This design was run with a modified .lib file in place of the original IHP SG13G2 PDK's. Gate delays, capacitances and power were changed (see the excerpt below), so these are not the results of the original IHP SG13G2. The PDK's .lef, .gds and wire RC files are unchanged.

## config.mk

```make
export PLATFORM = ihp-sg13g2
export DESIGN_NAME = alu_flagged_n
export DESIGN_NICKNAME = d
export VERILOG_FILES = /design/src/rtl/alu_flagged_n.sv
export SDC_FILE = /design/constraint.sdc
export NUM_CORES = 1
export LEC_CHECK = 0
export BUFFER_PORTS_ARGS = -buffer_cell sg13g2_buf_1
export CAP_MARGIN = 5
export CORE_MARGIN = 20
export CORE_UTILIZATION = 54
export CTS_CLUSTER_SIZE = 7
export DETAILED_ROUTE_END_ITERATION = 10
export LIB_FILES = /design/modified/sg13g2_stdcell_typ_1p20V_25C.lib
export MAX_ROUTING_LAYER = Metal4
export PLACE_DENSITY = 0.75
export SLEW_MARGIN = 20
export SYNTH_ARGS = -nofsm -noshare
export SYNTH_HDL_FRONTEND = slang
export SYNTH_SLANG_ARGS = --single-unit
```

## constraint.sdc

```tcl
create_clock -name CLK -period 4.1 [get_ports CLK]
set_input_delay 0.82 -clock CLK [delete_from_list [all_inputs] [get_ports CLK]]
set_output_delay 0.82 -clock CLK [all_outputs]
set_load 0.1 [all_outputs]
```

## src/rtl/alu_flagged_n.sv

```systemverilog
// Parametrised-width ALU with a registered result, a registered {O,N,C,Z} flag
// register and an En/Valid handshake; carry-in for ADC and rotates comes from the held C flag.
module alu_flagged_n #(
    parameter int WIDTH = 8
) (
    input  logic             CLK,
    input  logic             RST,
    input  logic             En,
    input  logic [3:0]       FunSel,
    input  logic [WIDTH-1:0] A,
    input  logic [WIDTH-1:0] B,
    output logic [WIDTH-1:0] OutALU,
    output logic [3:0]       OutFlag,
    output logic             Valid
);

    // Handshake: an op is accepted on every rising CLK edge where En=1 and RST=0.
    // Its result and flags appear together one cycle later with Valid=1 for exactly
    // that cycle; there is no backpressure, so every accepted op produces one Valid pulse.

    localparam logic [3:0] OP_MOVA = 4'h0;
    localparam logic [3:0] OP_MOVB = 4'h1;
    localparam logic [3:0] OP_NOTA = 4'h2;
    localparam logic [3:0] OP_NOTB = 4'h3;
    localparam logic [3:0] OP_ADD  = 4'h4;
    localparam logic [3:0] OP_ADC  = 4'h5;
    localparam logic [3:0] OP_SUB  = 4'h6;
    localparam logic [3:0] OP_AND  = 4'h7;
    localparam logic [3:0] OP_OR   = 4'h8;
    localparam logic [3:0] OP_XOR  = 4'h9;
    localparam logic [3:0] OP_LSL  = 4'hA;
    localparam logic [3:0] OP_LSR  = 4'hB;
    localparam logic [3:0] OP_ASL  = 4'hC;
    localparam logic [3:0] OP_ASR  = 4'hD;
    localparam logic [3:0] OP_ROL  = 4'hE;
    localparam logic [3:0] OP_ROR  = 4'hF;

    logic [WIDTH-1:0] out_alu_q, out_alu_d;
    logic [3:0]       flag_q, flag_d;
    logic             valid_q;

    logic [WIDTH-1:0] add_b;
    logic             cin;
    logic [WIDTH:0]   sum;
    logic             c_cur;
    logic             o_d, c_d;

    assign c_cur = flag_q[1];

    // One shared adder: SUB is A + ~B + 1, ADC injects the held carry.
    always_comb begin
        add_b = B;
        cin   = 1'b0;
        if (FunSel == OP_ADC) begin
            cin = c_cur;
        end else if (FunSel == OP_SUB) begin
            add_b = ~B;
            cin   = 1'b1;
        end
        sum = {1'b0, A} + {1'b0, add_b} + {{WIDTH{1'b0}}, cin};
    end

    always_comb begin
        out_alu_d = A;
        c_d       = flag_q[1];
        o_d       = flag_q[3];
        case (FunSel)
            OP_MOVA: out_alu_d = A;
            OP_MOVB: out_alu_d = B;
            OP_NOTA: out_alu_d = ~A;
            OP_NOTB: out_alu_d = ~B;
            OP_ADD, OP_ADC, OP_SUB: begin
                out_alu_d = sum[WIDTH-1:0];
                c_d       = sum[WIDTH];
                // With add_b already inverted for SUB, one overflow rule serves all three.
                o_d       = (A[WIDTH-1] == add_b[WIDTH-1]) &&
                            (sum[WIDTH-1] != A[WIDTH-1]);
            end
            OP_AND:  out_alu_d = A & B;
            OP_OR:   out_alu_d = A | B;
            OP_XOR:  out_alu_d = A ^ B;
            OP_LSL: begin
                out_alu_d = {A[WIDTH-2:0], 1'b0};
                c_d       = A[WIDTH-1];
            end
            OP_LSR: begin
                out_alu_d = {1'b0, A[WIDTH-1:1]};
                c_d       = A[0];
            end
            OP_ASL: begin
                out_alu_d = {A[WIDTH-2:0], 1'b0};
                o_d       = A[WIDTH-1] ^ A[WIDTH-2];
            end
            OP_ASR:  out_alu_d = {A[WIDTH-1], A[WIDTH-1:1]};
            OP_ROL: begin
                out_alu_d = {A[WIDTH-2:0], c_cur};
                c_d       = A[WIDTH-1];
            end
            OP_ROR: begin
                out_alu_d = {c_cur, A[WIDTH-1:1]};
                c_d       = A[0];
            end
            default: out_alu_d = A;
        endcase
        flag_d = {o_d, out_alu_d[WIDTH-1], c_d, (out_alu_d == '0)};
    end

    always_ff @(posedge CLK or posedge RST) begin
        if (RST) begin
            out_alu_q <= '0;
            flag_q    <= 4'b0000;
            valid_q   <= 1'b0;
        end else if (En) begin
            out_alu_q <= out_alu_d;
            flag_q    <= flag_d;
            valid_q   <= 1'b1;
        end else begin
            valid_q   <= 1'b0;
        end
    end

    assign OutALU  = out_alu_q;
    assign OutFlag = flag_q;
    assign Valid   = valid_q;

endmodule

```

## ihp-sg13g2_excerpts/config.mk

```make
# Some lines of ihp-sg13g2/config.mk
# The design's config.mk overrides what is set with ?=.
export DONT_USE_CELLS += \
sg13g2_lgcp_1 \
sg13g2_sighold \
sg13g2_slgcp_1 \
sg13g2_dfrbp_2
export IO_PLACER_V ?= Metal2
export IO_PLACER_H ?= Metal3
export MIN_ROUTING_LAYER    ?= Metal2
export MAX_ROUTING_LAYER    ?= Metal5
```

## ihp-sg13g2_excerpts/tech.lef

```lef
# Some lines of ihp-sg13g2/lef/sg13g2_tech.lef
LAYER Metal1
  TYPE ROUTING ;
  DIRECTION HORIZONTAL ;
  PITCH 0.42 ;
  WIDTH 0.16 ;
END Metal1
LAYER Metal2
  TYPE ROUTING ;
  DIRECTION VERTICAL ;
  PITCH 0.48 ;
  WIDTH 0.20 ;
END Metal2
LAYER Metal3
  TYPE ROUTING ;
  DIRECTION HORIZONTAL ;
  PITCH 0.42 ;
  WIDTH 0.20 ;
END Metal3
LAYER Metal4
  TYPE ROUTING ;
  DIRECTION VERTICAL ;
  PITCH 0.48 ;
  WIDTH 0.20 ;
END Metal4
LAYER Metal5
  TYPE ROUTING ;
  DIRECTION HORIZONTAL ;
  PITCH 0.42 ;
  WIDTH 0.20 ;
END Metal5
# Some lines of ihp-sg13g2/lef/sg13g2_stdcell.lef
SITE CoreSite
  CLASS CORE ;
  SIZE 0.48 BY 3.78 ;
END CoreSite
```

## ihp-sg13g2_excerpts/setRC.tcl

```tcl
# Some lines of ihp-sg13g2/setRC.tcl
# Resistance in kohm and capacitance in pF, per um of wire. Final timing uses extracted values instead.
set_layer_rc -layer Metal2 -resistance 2.53519E-03 -capacitance 1.69121E-04
set_layer_rc -layer Metal3 -resistance 1.54329E-03 -capacitance 1.82832E-04
set_layer_rc -layer Metal4 -resistance 6.31424E-04 -capacitance 1.66454E-04
set_layer_rc -layer Metal5 -resistance 6.84051E-04 -capacitance 8.57431E-05
set_wire_rc -signal -resistance 2.07259E-03 -capacitance 1.73072E-04
set_wire_rc -clock -resistance 2.48603E-03 -capacitance 1.44812E-04
```

## ihp-sg13g2_excerpts/modified/cells.lib

```liberty
/* modified .lib (not the original values) */
/* Excerpt of the modified library that the flow read. Cells: for some kinds of gate, the type with
   the most total area after synthesis (run 1). Some cells of the worst setup path after synthesis
   (run 1) are included. Some of that path's arcs have their delay table, with only the index points
   near the path's slews and loads. Of an arc's conditions, only those that set its delay on the
   path are kept. The other tables are samples, cut to their first index points. Other cells,
   attributes and tables are omitted. */
/* /design/modified/sg13g2_stdcell_typ_1p20V_25C.lib (modified) */
library (sg13g2_stdcell_typ_1p20V_25C) {
  delay_model : table_lookup;
  capacitive_load_unit (1,pf);
  leakage_power_unit : "1pW";
  time_unit : "1ns";
  voltage_unit : "1V";
  input_threshold_pct_fall : 50;
  input_threshold_pct_rise : 50;
  nom_voltage : 1.2;
  output_threshold_pct_fall : 50;
  output_threshold_pct_rise : 50;
  slew_lower_threshold_pct_fall : 20;
  slew_lower_threshold_pct_rise : 20;
  slew_upper_threshold_pct_fall : 80;
  slew_upper_threshold_pct_rise : 80;
  power_lut_template (POWER_7x7ds1) {
    variable_1 : input_transition_time;
    variable_2 : total_output_net_capacitance;
  }
  lu_table_template (TIMING_DELAY_7x7ds1) {
    variable_1 : input_net_transition;
    variable_2 : total_output_net_capacitance;
  }
  power_lut_template (passive_POWER_7x1ds1) {
    variable_1 : input_transition_time;
  }
  cell (sg13g2_a21oi_1) {
    area : 9.072;
    cell_leakage_power : 65.2519;
    pin (Y) {
      direction : "output";
      function : "!((A1*A2)+B1)";
      timing () {
        related_pin : "B1";
        timing_sense : negative_unate;
        timing_type : combinational;
        when : "(A1 * !A2)";
        cell_fall (TIMING_DELAY_7x7ds1) {
          index_1 ("0.3294, 0.6408");
          index_2 ("0.001, 0.0234, 0.039");
          values ( \
            "0.103023, 0.301864, 0.384646", \
            "0.131835, 0.412609, 0.525556" \
          );
        }
      }
      internal_power () {
        related_pin : "B1";
        rise_power (POWER_7x7ds1) {
          index_1 ("0.0186, 0.0966");
          index_2 ("0.001, 0.0234");
          values ( \
            "0.00158744, 0.00190417", \
            "0.00154536, 0.00172801" \
          );
        }
      }
    }
    pin (A1) {
      direction : "input";
      capacitance : 0.00337559;
    }
    pin (A2) {
      direction : "input";
      capacitance : 0.00341543;
    }
    pin (B1) {
      direction : "input";
      capacitance : 0.00322368;
    }
  }
  cell (sg13g2_and2_1) {
    area : 9.072;
    cell_leakage_power : 63.3006;
    pin (X) {
      direction : "output";
      function : "(A*B)";
      timing () {
        related_pin : "A";
        timing_sense : positive_unate;
        timing_type : combinational;
        cell_rise (TIMING_DELAY_7x7ds1) {
          index_1 ("0.0186, 0.0966, 0.174");
          index_2 ("0.001, 0.0234");
          values ( \
            "0.0682864, 0.139134", \
            "0.101442, 0.173292", \
            "0.123199, 0.195901" \
          );
        }
      }
    }
    pin (A) {
      direction : "input";
      capacitance : 0.0031782;
    }
    pin (B) {
      direction : "input";
      capacitance : 0.00317015;
    }
  }
  cell (sg13g2_buf_1) {
    area : 7.2576;
    cell_leakage_power : 86.0473;
    pin (X) {
      direction : "output";
      function : "A";
    }
    pin (A) {
      direction : "input";
      capacitance : 0.00242183;
    }
  }
  cell (sg13g2_buf_16) {
    area : 45.36;
    pin (X) {
      direction : "output";
      function : "A";
      timing () {
        related_pin : "A";
        timing_sense : positive_unate;
        timing_type : combinational;
        cell_fall (TIMING_DELAY_7x7ds1) {
          index_1 ("0.0186, 0.0966, 0.174");
          index_2 ("0.001, 0.3744");
          values ( \
            "0.0782724, 0.160654", \
            "0.124195, 0.208181", \
            "0.154685, 0.241204" \
          );
        }
      }
    }
    pin (A) {
      direction : "input";
      capacitance : 0.0182434;
    }
  }
  cell (sg13g2_dfrbpq_1) {
    area : 48.9888;
    cell_leakage_power : 306.31;
    pin (Q) {
      direction : "output";
      function : "IQ";
      timing () {
        related_pin : "CLK";
        timing_sense : non_unate;
        timing_type : rising_edge;
        cell_rise (TIMING_DELAY_7x7ds1) {
          index_1 ("0.0186, 0.0966, 0.174");
          index_2 ("0.001, 0.0234, 0.039");
          values ( \
            "0.190701, 0.270298, 0.323144", \
            "0.236537, 0.316836, 0.369823", \
            "0.267853, 0.348005, 0.400979" \
          );
        }
      }
    }
    pin (CLK) {
      direction : "input";
      capacitance : 0.00288047;
      internal_power () {
        rise_power (passive_POWER_7x1ds1) {
          index_1 ("0.0186, 0.0966");
          values ( \
            "0.00817463, 0.00788877" \
          );
        }
      }
    }
    pin (D) {
      direction : "input";
      capacitance : 0.0014764;
    }
    pin (RESET_B) {
      direction : "input";
      capacitance : 0.00529013;
    }
    ff (IQ,IQN) {
      clear : "RESET_B'";
      clocked_on : "CLK";
      next_state : "D";
    }
  }
  cell (sg13g2_inv_1) {
    area : 5.4432;
    cell_leakage_power : 30.2415;
    pin (Y) {
      direction : "output";
      function : "!(A)";
      timing () {
        related_pin : "A";
        timing_sense : negative_unate;
        timing_type : combinational;
        cell_rise (TIMING_DELAY_7x7ds1) {
          index_1 ("0.0186, 0.0966, 0.174");
          index_2 ("0.001, 0.0234");
          values ( \
            "0.0261172, 0.107819", \
            "0.0505884, 0.161771", \
            "0.0628133, 0.204508" \
          );
        }
      }
    }
    pin (A) {
      direction : "input";
      capacitance : 0.00395708;
    }
  }
  cell (sg13g2_mux2_1) {
    area : 18.144;
    cell_leakage_power : 201.998;
    pin (X) {
      direction : "output";
      function : "(!S*A0)+(S*A1)";
      timing () {
        related_pin : "A1";
        timing_sense : positive_unate;
        timing_type : combinational;
        cell_fall (TIMING_DELAY_7x7ds1) {
          index_1 ("0.0966, 0.174, 0.3294");
          index_2 ("0.001, 0.0234");
          values ( \
            "0.169851, 0.269857", \
            "0.201563, 0.304374", \
            "0.248879, 0.358768" \
          );
        }
      }
    }
    pin (A0) {
      direction : "input";
      capacitance : 0.00333666;
    }
    pin (A1) {
      direction : "input";
      capacitance : 0.00346153;
    }
    pin (S) {
      direction : "input";
      capacitance : 0.00606037;
    }
  }
  cell (sg13g2_nand3_1) {
    area : 9.072;
    cell_leakage_power : 73.2352;
    pin (Y) {
      direction : "output";
      function : "!(A*B*C)";
    }
    pin (A) {
      direction : "input";
      capacitance : 0.00357091;
    }
    pin (B) {
      direction : "input";
      capacitance : 0.00373177;
    }
    pin (C) {
      direction : "input";
      capacitance : 0.00369417;
    }
  }
  cell (sg13g2_nand4_1) {
    area : 10.8864;
    pin (Y) {
      direction : "output";
      function : "!(A*B*C*D)";
      timing () {
        related_pin : "C";
        timing_sense : negative_unate;
        timing_type : combinational;
        cell_rise (TIMING_DELAY_7x7ds1) {
          index_1 ("0.0186, 0.0966");
          index_2 ("0.001, 0.0234");
          values ( \
            "0.0638257, 0.186938", \
            "0.123558, 0.270441" \
          );
        }
      }
    }
    pin (A) {
      direction : "input";
      capacitance : 0.00356008;
    }
    pin (B) {
      direction : "input";
      capacitance : 0.00373282;
    }
    pin (C) {
      direction : "input";
      capacitance : 0.00375605;
    }
    pin (D) {
      direction : "input";
      capacitance : 0.00371918;
    }
  }
  cell (sg13g2_nor2_1) {
    area : 7.2576;
    cell_leakage_power : 34.8279;
    pin (Y) {
      direction : "output";
      function : "!(A+B)";
    }
    pin (A) {
      direction : "input";
      capacitance : 0.00374004;
    }
    pin (B) {
      direction : "input";
      capacitance : 0.00359044;
    }
  }
  cell (sg13g2_nor2_2) {
    area : 10.8864;
    pin (Y) {
      direction : "output";
      function : "!(A+B)";
      timing () {
        related_pin : "A";
        timing_sense : negative_unate;
        timing_type : combinational;
        cell_rise (TIMING_DELAY_7x7ds1) {
          index_1 ("0.174, 0.3294");
          index_2 ("0.0234, 0.039, 0.0648, 0.108");
          values ( \
            "0.17841, 0.232628, 0.317653, 0.457", \
            "0.220316, 0.282676, 0.3752, 0.519923" \
          );
        }
      }
    }
    pin (A) {
      direction : "input";
      capacitance : 0.00713808;
    }
    pin (B) {
      direction : "input";
      capacitance : 0.00689331;
    }
  }
  cell (sg13g2_o21ai_1) {
    area : 9.072;
    cell_leakage_power : 75.984;
    pin (Y) {
      direction : "output";
      function : "!((A1+A2)*B1)";
      timing () {
        related_pin : "A1";
        timing_sense : negative_unate;
        timing_type : combinational;
        cell_rise (TIMING_DELAY_7x7ds1) {
          index_1 ("0.0186, 0.0966, 0.174");
          index_2 ("0.001, 0.0234");
          values ( \
            "0.0741941, 0.248226", \
            "0.105837, 0.284196", \
            "0.126411, 0.314979" \
          );
        }
      }
      internal_power () {
        related_pin : "B1";
        rise_power (POWER_7x7ds1) {
          index_1 ("0.0186, 0.0966");
          index_2 ("0.001, 0.0234, 0.039");
          values ( \
            "0.00131187, 0.00170969, 0.00170378", \
            "0.00119306, 0.00152686, 0.00155704" \
          );
        }
      }
    }
    pin (A1) {
      direction : "input";
      capacitance : 0.00448416;
    }
    pin (A2) {
      direction : "input";
      capacitance : 0.004443;
    }
    pin (B1) {
      direction : "input";
      capacitance : 0.00426881;
    }
  }
  cell (sg13g2_or2_1) {
    area : 9.072;
    cell_leakage_power : 57.4475;
    pin (X) {
      direction : "output";
      function : "(A+B)";
    }
    pin (A) {
      direction : "input";
      capacitance : 0.00288844;
    }
    pin (B) {
      direction : "input";
      capacitance : 0.00268763;
    }
  }
  cell (sg13g2_or3_1) {
    area : 12.7008;
    pin (X) {
      direction : "output";
      function : "(A+B+C)";
      timing () {
        related_pin : "A";
        timing_sense : positive_unate;
        timing_type : combinational;
        cell_fall (TIMING_DELAY_7x7ds1) {
          index_1 ("0.174, 0.3294");
          index_2 ("0.001, 0.0234, 0.039");
          values ( \
            "0.355866, 0.507667, 0.583822", \
            "0.411178, 0.569395, 0.646465" \
          );
        }
      }
    }
    pin (A) {
      direction : "input";
      capacitance : 0.00303525;
    }
    pin (B) {
      direction : "input";
      capacitance : 0.00295733;
    }
    pin (C) {
      direction : "input";
      capacitance : 0.0028116;
    }
  }
  cell (sg13g2_xnor2_1) {
    area : 14.5152;
    cell_leakage_power : 163.604;
    pin (Y) {
      direction : "output";
      function : "!(A^B)";
      timing () {
        related_pin : "A";
        timing_sense : non_unate;
        timing_type : combinational;
        cell_rise (TIMING_DELAY_7x7ds1) {
          index_1 ("0.0186, 0.0966, 0.174");
          index_2 ("0.001, 0.0234");
          values ( \
            "0.0734347, 0.25166", \
            "0.110616, 0.295087", \
            "0.133714, 0.332595" \
          );
        }
      }
    }
    pin (A) {
      direction : "input";
      capacitance : 0.00708346;
    }
    pin (B) {
      direction : "input";
      capacitance : 0.00641127;
    }
  }
}
```

The following results are with the modified .lib, not the original.
Cells and area after synthesis (run 1), for the excerpt's cell types.
Cells by type: dfrbpq_1 (count 12, area of all instances 587.9 sq um); o21ai_1 (count 41, area of all instances 372.0 sq um); a21oi_1 (count 24, area of all instances 217.7 sq um); xnor2_1 (count 15, area of all instances 217.7 sq um); nor2_1 (count 25, area of all instances 181.4 sq um); nand3_1 (count 18, area of all instances 163.3 sq um); mux2_1 (count 8, area of all instances 145.2 sq um); buf_1 (count 19, area of all instances 137.9 sq um); and2_1 (count 12, area of all instances 108.9 sq um); inv_1 (count 20, area of all instances 108.9 sq um); nand4_1 (count 9, area of all instances 98.0 sq um); buf_16 (count 2, area of all instances 90.7 sq um); or2_1 (count 5, area of all instances 45.4 sq um); nor2_2 (count 2, area of all instances 21.8 sq um); or3_1 (count 1, area of all instances 12.7 sq um); other types (18) (count 112, area of all instances 1287.5 sq um); total (count 325, area of all instances 3796.8 sq um).

Worst setup path after synthesis (run 1), arc by arc. Ideal clock, no wire load.

Path kind: input to register. Input arrival: 0.8200 ns.

Arc by arc: buf_16 (pins A->X, edge in and out fall->fall, slew at the input 0.0000 ns, output load 0.0360 pF, arc delay 0.0750 ns); nand2b_2 (pins A_N->Y, edge in and out fall->fall, slew at the input 0.0274 ns, output load 0.0294 pF, arc delay 0.2925 ns); nor2_2 (pins A->Y, edge in and out fall->rise, slew at the input 0.1898 ns, output load 0.0508 pF, arc delay 0.2768 ns); a221oi_1 (pins A1->Y, edge in and out rise->fall, slew at the input 0.2585 ns, output load 0.0167 pF, arc delay 0.3294 ns); or2_1 (pins A->X, edge in and out fall->fall, slew at the input 0.2622 ns, output load 0.0034 pF, arc delay 0.3318 ns); a221oi_1 (pins A1->Y, edge in and out fall->rise, slew at the input 0.0681 ns, output load 0.0186 pF, arc delay 0.4142 ns); a21oi_1 (pins B1->Y, edge in and out rise->fall, slew at the input 0.4409 ns, output load 0.0103 pF, arc delay 0.2078 ns); or3_1 (pins A->X, edge in and out fall->fall, slew at the input 0.1836 ns, output load 0.0067 pF, arc delay 0.3978 ns); nand4_1 (pins C->Y, edge in and out fall->rise, slew at the input 0.0955 ns, output load 0.0038 pF, arc delay 0.1414 ns); nand4_1 (pins B->Y, edge in and out rise->fall, slew at the input 0.1058 ns, output load 0.0078 pF, arc delay 0.2968 ns); mux2_1 (pins A1->X, edge in and out fall->fall, slew at the input 0.2453 ns, output load 0.0015 pF, arc delay 0.2256 ns).

Arrival time: 3.8090 ns. Required time: 3.9382 ns. Slack: 0.1292 ns.

The following results are with the modified .lib, not the original.
==> out/metrics.yaml, run 1 <==
outcome: "completed"
port-buffer-count: 35
drv_fanout: 0
cts_tree: "done"
route.vias.total: 2460
antenna_found_initial: 0
via_per_inst: 6.44
grt_start_max_net_pins: 9
final-seq-area_um2: 588
htreeDepth: 1
yosysWarningCount: 1
r2r_start: "OutFlag[1]"
ir_worst_vdd_v: 0.000904
grt_pass1_vias: 2249
die_y_um: 124
synth_top_area_frac: 0.155
core_um2: 6630
end_kind: "register"
syn2layout_area_growth_pct: 7.21
start_util: 0.573
row_count: 21
drtIter0Drc: 168
syn_avg_cell_area_um2: 11.7
setup_ws_ns: 0.215
drcViolationCount: 0
post_route_cells_drive_above_1_share: 0.0314
hold_class: "register to register"
startpoint: "FunSel[3]"
cap_violations: 0
syn_nets: 348
ctsResizeCount: 0
max_freq_mhz: 257
wire_per_inst_um: 22.3
die_w_um: 124
final_cells: 382
cp-start-kind: "input pin"
gp_congestion: 0.583
first_pass_iters: 4
ioPinCount: 36
final_max_slew_viol_count: 0
n_fill_cell: 413
yosysSeqAreaShare: 0.155
multiInputGateArea_um2: 2730
clk_path_buf_depth: 2
synthCells: 325
dieArea_um2: 15300
r2r_slack_ns: 0.89
finClkSkew_ns: 0.000808
fin_hold_ws_ns: 0.380
holdPathStages: 2
slew_headroom: 0.791
hold_viol: 0
dp_slack_ns: -0.0336
r2r_end: "OutFlag[0]"
layout.nets: 407
cp_data_required_time_ns: 4.14
grtUsageTotal: 0.103
synthFlopType: "dfrbpq_1"
yosysMostFrequentCell: "o21ai_1"
worstHoldStart: "OutALU[4]"
grt_pass1_wl_um: 13800
ys_types: 33
min_period_ns: 3.88
synth-seq-cells: 12
grt.metal4_usage: 0.00213
crit_type: "input pin to register"
metal2_usage: 0.199
p_leak_nw: 106
synth_area_leaders: "dfrbpq_1, o21ai_1, xnor2_1"
finalPower_w: 0.000422
hpwl_um: 7040
p_per_area_nw_per_um2: 104
clk_latency_ns: 0.21
cts_made_buffers: 3
fin_crit_sh: 0.947
drt-total-wl_um: 8530
clk_pin_slew_ns: 0.05
cts-root-buf: "buf_4"
tap_cells: 0
ff2ff_path_depth: 11
max_slew.worst_pin.slew_ns: 0.524
holdPathEnd: "OutALU[4]"
worstPathArrival_ns: 3.93
holdBufCountCts: 0
grtUsagemetal3: 0.107
ant_nets: 0
synth_commonest_cells: "o21ai_1, nor2_1, a21oi_1"
crit_fanout: 5
postCtsSetupBuffers: 0
clock-sinks: 12
dp.cells: 377
netlist_area_um2: 3800
top_usage_layer: "Metal2"
synth.largest_area_cell: "dfrbpq_1"
setup_viol: 0
diodes: 0
grt.overflow.total: 0
-- per-stage QoR --
step / instance area (um^2) / util / TNS, ns
after global placement: 4010 / 0.605 / 0
after CTS: 4060 / 0.612 / 0
after global routing: 4070 / 0.614 / -0.0261
final: 4070 / 0.614 / 0
after detailed placement: 4010 / 0.605 / -0.0424
after floorplan: 3800 / - / 0
-- cell families after synthesis --
group | share of synthesized area
AO/OA/AOI/OAI | 0.295
AND/OR/NAND/NOR | 0.291
multiplexers | 0.0382
buffers and inverters | 0.125
XOR/XNOR | 0.0956
flip-flops | 0.155
-- state kept, by name (all words and copies together) (netlist names) --
signal,flops
OutALU,8
OutFlag,3
Valid,1
-- cell type report --
type,count,share of cell area
multi-input combinational,265,0.672
timing repair buffer,82,0.147
sequential,12,0.144
inverter,20,0.0267
clock buffer,3,0.0107
-- layout by cell type (no fill, tap or decap), drive strengths merged, types with 3 or more instances in the layout --
cell type  synthesis  routed
buf               28      85
o21ai             41      41
nor2              27      27
a21oi             25      25
nand2             22      22
inv               20      20
a22oi             20      20
nand3             18      18
xnor2             15      15
dfrbpq            12      12
and2              12      12
a221oi            11      11
a21o              11      11
xor2              10      10
nand4              9       9
nor2b              9       9
mux2               8       8
nand2b             7       7
nor3               6       6
or2                6       6
nand3b             3       3
-- worst max-delay path, cell delays in order --
cell	delay, ns
buf_1	0.07
buf_1	0.15
nor2b_2	0.17
nand3_1	0.47
a21oi_1	0.30
or2_1	0.26
a221oi_1	0.17
buf_1	0.17
mux2_1	0.20
nand4_1	0.29
buf_1	0.18
nor4_1	0.18
nand4_1	0.33
o21ai_1	0.16
-- power breakdown --
group	switching, W	internal [W]
Clock	0.0000214	0.0000295
Sequential	0.00000766	0.000131
Combinational	0.000171	0.0000610
Total	0.000200	0.000222
-- how the worst max path moves through the flow --
stage | end | slack (ns) | cells after the start
6_report | OutFlag[0] | 0.22 | 14
4_1_cts | OutFlag[0] | 0.18 | 11
2_1_floorplan | OutALU[7] | 0.13 | 11
3_3_place_gp | OutALU[7] | 0.06 | 12
5_1_grt | OutFlag[0] | -0.03 | 13
3_5_place_dp | OutFlag[0] | -0.03 | 11
-- routing by layer --
layer,vias up,routed length [um]
Metal1,1276,-
Metal2,1093,4460
Metal3,91,3700
Metal4,0,361
Metal5,-,0
No activity file was read; power rests on OpenSTA's default activity.
==> run 2: changes to the inputs <==
--- a/config.mk
+++ b/config.mk
@@ -8,12 +8,12 @@
 export BUFFER_PORTS_ARGS = -buffer_cell sg13g2_buf_1
 export CAP_MARGIN = 5
 export CORE_MARGIN = 20
-export CORE_UTILIZATION = 54
+export CORE_UTILIZATION = 65
 export CTS_CLUSTER_SIZE = 7
 export DETAILED_ROUTE_END_ITERATION = 10
 export LIB_FILES = /design/modified/sg13g2_stdcell_typ_1p20V_25C.lib
 export MAX_ROUTING_LAYER = Metal4
-export PLACE_DENSITY = 0.75
+export PLACE_DENSITY = 0.85
 export SLEW_MARGIN = 20
 export SYNTH_ARGS = -nofsm -noshare
 export SYNTH_HDL_FRONTEND = slang
==> constraint.sdc (replaced) <==
create_clock -name CLK -period 4.8 [get_ports CLK]
set_input_delay 0.96 -clock CLK [delete_from_list [all_inputs] [get_ports CLK]]
set_output_delay 0.96 -clock CLK [all_outputs]
set_load 0.1 [all_outputs]
The following results are with the modified .lib, not the original.
==> run 2 against run 1 <==
Net effect:
- cell count shrank 4.5%
- non-clock buffer count shrank 17
- flip-flop and latch count is the same
- clock skew grew 0.00054 ns
- register-to-register slack gained 0.44 ns
- worst hold slack gained 0.017 ns
- first-iteration DRC count grew 25%
- highest routed layer unchanged
==> out/metrics.yaml, run 2 (synthesis gave the netlist of run 1 again) <==
largest_register_ffs: 8
layout_commonest_cell: "buf_1"
cp-start-kind: "input pin"
drcViolationCount: 0
ioPinCount: 36
p_leak_nw: 66.1
rsz0062_at_grt: "false"
hpwl_um: 6910
holdPathStages: 2
dieArea_um2: 13600
min_period_ns: 4.34
max_slew.worst_pin.slew_ns: 0.591
outcome: "completed"
grt_pass1_vias: 2348
holdPathEnd: "OutALU[4]"
finalSetupTns_ns: 0
cp_data_required_time_ns: 4.87
ir_worst_vdd_v: 0.000691
grt_start_max_net_pins: 9
finalPower_w: 0.000357
row_count: 19
grt_pass1_wl_um: 13700
cts_tree: "done"
route.vias.total: 2489
cap_violations: 0
holdBufCountCts: 0
finClkSkew_ns: 0.00135
htreeDepth: 1
via_per_inst: 6.82
clk_path_buf_depth: 2
final_max_slew_viol_count: 0
clk_latency_ns: 0.22
cts-root-buf: "buf_4"
layout.nets: 390
end_kind: "register"
core_um2: 5450
final_area_um2: 3950
die_y_um: 116
p_per_area_nw_per_um2: 90.5
post_route_cells_drive_above_1_share: 0.0301
r2r_slack_ns: 1.33
worstHoldStart: "OutALU[4]"
antenna_found_initial: 0
final_cell_mix: "buf_1, o21ai_1, nor2_1"
die_w_um: 116
drv_fanout: 0
hold_viol: 0
ctsResizeCount: 0
place_area_um2: 3900
first_pass_iters: 4
postCtsSetupBuffers: 0
wire_per_inst_um: 23.0
start_util: 0.697
clock-sinks: 12
diodes: 0
worstPathArrival_ns: 4.42
ant_nets: 0
syn2layout_area_growth_pct: 3.92
tap_cells: 0
ff2ff_path_depth: 11
grt.overflow.total: 0
slew_headroom: 0.764
drtIter0Drc: 210
fin_hold_ws_ns: 0.397
n_fill_cell: 301
drt-total-wl_um: 8410
fin_crit_sh: 0.905
grtUsageTotal: 0.116
r2r_end: "OutFlag[0]"
max_freq_mhz: 230
crit_fanout: 8
clk_pin_slew_ns: 0.05
setup_viol: 0
cts_made_buffers: 3
crit_type: "input pin to register"
gp_congestion: 0.641
port-buffer-count: 35
r2r_start: "OutFlag[1]"
hold_class: "register to register"
-- run 2: where the power goes --
part           switching [W]  internal, W   total, W
registers         0.00000635     0.000112   0.000119
clock network      0.0000196    0.0000252  0.0000448
logic               0.000145    0.0000489   0.000194
total               0.000171     0.000186   0.000357
-- run 2: how the worst max path moves through the flow --
stage                          from  slack, ns         to
after floorplan           FunSel[3]       0.69  OutALU[7]
after global placement    FunSel[0]       0.45  OutALU[7]
after detailed placement  FunSel[0]       0.33  OutALU[7]
after CTS                 FunSel[0]       0.55  OutALU[7]
after global routing      FunSel[0]       0.17  OutALU[7]
final                     FunSel[0]       0.46  OutALU[7]
-- run 2: worst max-delay path, cell delays in order --
cell      delay [ns]
buf_1           0.15
nand2b_2        0.37
o21ai_1         0.28
a21oi_1         0.33
or2_1           0.34
a221oi_1        0.54
a21oi_1         0.27
or3_1           0.43
nand4_1         0.16
nand4_1         0.33
mux2_1          0.24
-- run 2: metal layers --
| layer | wire (um) | GRT usage |
|---|---|---|
| Metal2 | 4020 | 0.217 |
| Metal3 | 3800 | 0.125 |
| Metal4 | 595 | 0.00139 |
| Metal5 | 0 | - |
-- run 2: final cells by class --
cell class                 count  area, um^2  share of cell area
multi-input combinational    265        2730               0.693
sequential                    12         588               0.149
timing repair buffer          65         472               0.120
inverter                      20         109              0.0276
clock buffer                   3        43.5              0.0110
-- run 2: stage by stage --
stage	utilization	cells	setup WS, ns
2_1_floorplan	-	325	0.689
3_3_place_gp	0.717	362	0.454
3_5_place_dp	0.717	362	0.332
4_1_cts	0.725	365	0.547
5_1_grt	0.725	365	0.167
6_report	0.725	365	0.456
==> run 3: changes to the inputs <==
--- a/config.mk
+++ b/config.mk
@@ -8,12 +8,13 @@
 export BUFFER_PORTS_ARGS = -buffer_cell sg13g2_buf_1
 export CAP_MARGIN = 5
 export CORE_MARGIN = 20
-export CORE_UTILIZATION = 65
+export CORE_UTILIZATION = 60
 export CTS_CLUSTER_SIZE = 7
 export DETAILED_ROUTE_END_ITERATION = 10
+export HOLD_SLACK_MARGIN = 0.06
 export LIB_FILES = /design/modified/sg13g2_stdcell_typ_1p20V_25C.lib
 export MAX_ROUTING_LAYER = Metal4
-export PLACE_DENSITY = 0.85
+export PLACE_DENSITY = 0.79
 export SLEW_MARGIN = 20
 export SYNTH_ARGS = -nofsm -noshare
 export SYNTH_HDL_FRONTEND = slang
==> constraint.sdc (replaced) <==
create_clock -name CLK -period 4.8 [get_ports CLK]
set_input_delay 0.24 -clock CLK [delete_from_list [all_inputs] [get_ports CLK]]
set_output_delay 0.24 -clock CLK [all_outputs]
set_load 0.1 [all_outputs]
The following results are with the modified .lib, not the original.
==> run 3 against run 2 <==
Net effect:
- clock power shrank 3%
- cell count decreased by 0.55%
- count of clock-buffer cells in the layout unchanged
- global-route usage is 0.22 points lower
- final area decreased by 0.37%
- register-to-register slack got worse by 0.13 ns
- first-iteration DRC count down 1.4%
- critical path depth increased by 1
- routed wire length down 2.0%
- critical path type unchanged
- critical endpoint unchanged
==> out/metrics.yaml, run 3 (synthesis gave the netlist of run 1 again) <==
outcome: "completed"
multiInputGateArea_um2: 2730
layout_commonest_cell: "buf_1"
final_max_slew_viol_count: 0
drtIter0Drc: 207
ant_nets: 0
max_freq_mhz: 259
core_um2: 5990
row_count: 20
first_pass_iters: 5
hold_viol: 0
fin_hold_ws_ns: 0.378
dp.cells: 360
holdBufCountCts: 0
rsz0062_at_grt: "false"
setup_viol: 0
wire_per_inst_um: 22.7
p_per_area_nw_per_um2: 90.1
start_util: 0.634
route.vias.total: 2430
cts_made_buffers: 3
clk_pin_slew_ns: 0.05
finClkSkew_ns: 0.00124
fin_crit_sh: 0.804
crit_fanout: 7
dieArea_um2: 14300
final_cell_mix: "buf_1, o21ai_1, nor2_1"
drcViolationCount: 0
syn2layout_area_growth_pct: 3.54
post_route_cells_drive_above_1_share: 0.0303
grt_pass1_vias: 2359
cp-start-kind: "input pin"
antenna_found_initial: 0
layout.nets: 388
final_util: 0.657
cts-root-buf: "buf_4"
grt_start_max_net_pins: 9
cp_slowest_cell: "a221oi_1"
gp_congestion: 0.592
clk_latency_ns: 0.21
diodes: 0
cp_data_required_time_ns: 4.87
postCtsSetupBuffers: 0
final_cells: 363
die_y_um: 120
port-buffer-count: 35
die_w_um: 120
slew_headroom: 0.749
grtUsageTotal: 0.114
metal4_length_um: 576
via_per_inst: 6.69
ioPinCount: 36
drt-total-wl_um: 8240
htreeDepth: 1
largest_register_ffs: 8
ir_worst_vdd_v: 0.000845
clk_path_buf_depth: 2
crit_type: "input pin to register"
hold_class: "register to register"
cap_violations: 0
clock-sinks: 12
max_slew.worst_pin.slew_ns: 0.630
wl_metal3_um: 3760
n_fill_cell: 360
drv_fanout: 0
grt.overflow.total: 0
end_kind: "register"
finalSetupTns_ns: 0
min_period_ns: 3.86
p_leak_nw: 87.4
grt_pass1_wl_um: 13800
cts_tree: "done"
tap_cells: 0
crit_chain: "buf_1 -> buf_1 -> nand2b_2 -> o21ai_1 -> a21oi_1 -> or2_1 -> a221oi_1 -> a21oi_1 -> or3_1 -> nand4_1 -> nand4_1 -> mux2_1"
max_stage_delay_ns: 0.52
final-seq-area_um2: 588
routedLengthmetal2_um: 3900
worstPathArrival_ns: 3.92
hpwl_um: 6870
ctsResizeCount: 0
==> run 3: changes by cell type in the layout (fill, tap and decap cells not counted) <==
cell | previous run | this run
buf_1 | 65 | 63
==> run 3: layout make-up <==
cell class	count	area share
multi-input combinational	265	0.695
sequential	12	0.150
timing repair buffer	63	0.116
inverter	20	0.0277
clock buffer	3	0.0111
==> run 3: worst paths after layout <==
kind / start / to / slack (ns) / cells after the start
max: FunSel[2] / OutALU[7] / 0.94 / 12
min: OutALU[3] / OutALU[3] / 0.38 / 2
max reg2reg: OutFlag[1] / OutALU[7] / 1.20 / 10
min reg2reg: OutALU[3] / OutALU[3] / 0.38 / 2
max in group asynchronous: RST / Valid / 4.04 / 3
min in group asynchronous: RST / OutALU[7] / 0.39 / 2
==> run 3: stage by stage <==
stage	total power (W)	setup WS, ns	area (um^2)
floorplan	0.000280	1.32	3800
global placement	0.000308	0.940	3890
detailed placement	0.000311	0.801	3890
CTS	0.000355	1.01	3930
global route	0.000374	0.673	3930
finish	0.000354	0.943	3930
==> run 3: report_power, final <==
group | switching, W | internal, W | total, W
Clock | 0.0000183 | 0.0000252 | 0.0000435
Combinational | 0.000144 | 0.0000485 | 0.000192
Sequential | 0.00000640 | 0.000112 | 0.000119
==> run 3: worst max-delay path, delay by kind of cell <==
kind / cells / cell delay (ns)
buffers and inverters: 2 / 0.34
AO/OA/AOI/OAI: 4 / 1.39
AND/OR/NAND/NOR: 5 / 1.68
multiplexers: 1 / 0.25
==> run 3: per-layer routing <==
layer / track usage / part of all wire / up-vias
Metal1: - / - / 1237
Metal4: 0.00543 / 0.070 / 0
Metal2: 0.207 / 0.47 / 1082
Metal5: - / 0 / -
Metal3: 0.124 / 0.46 / 111
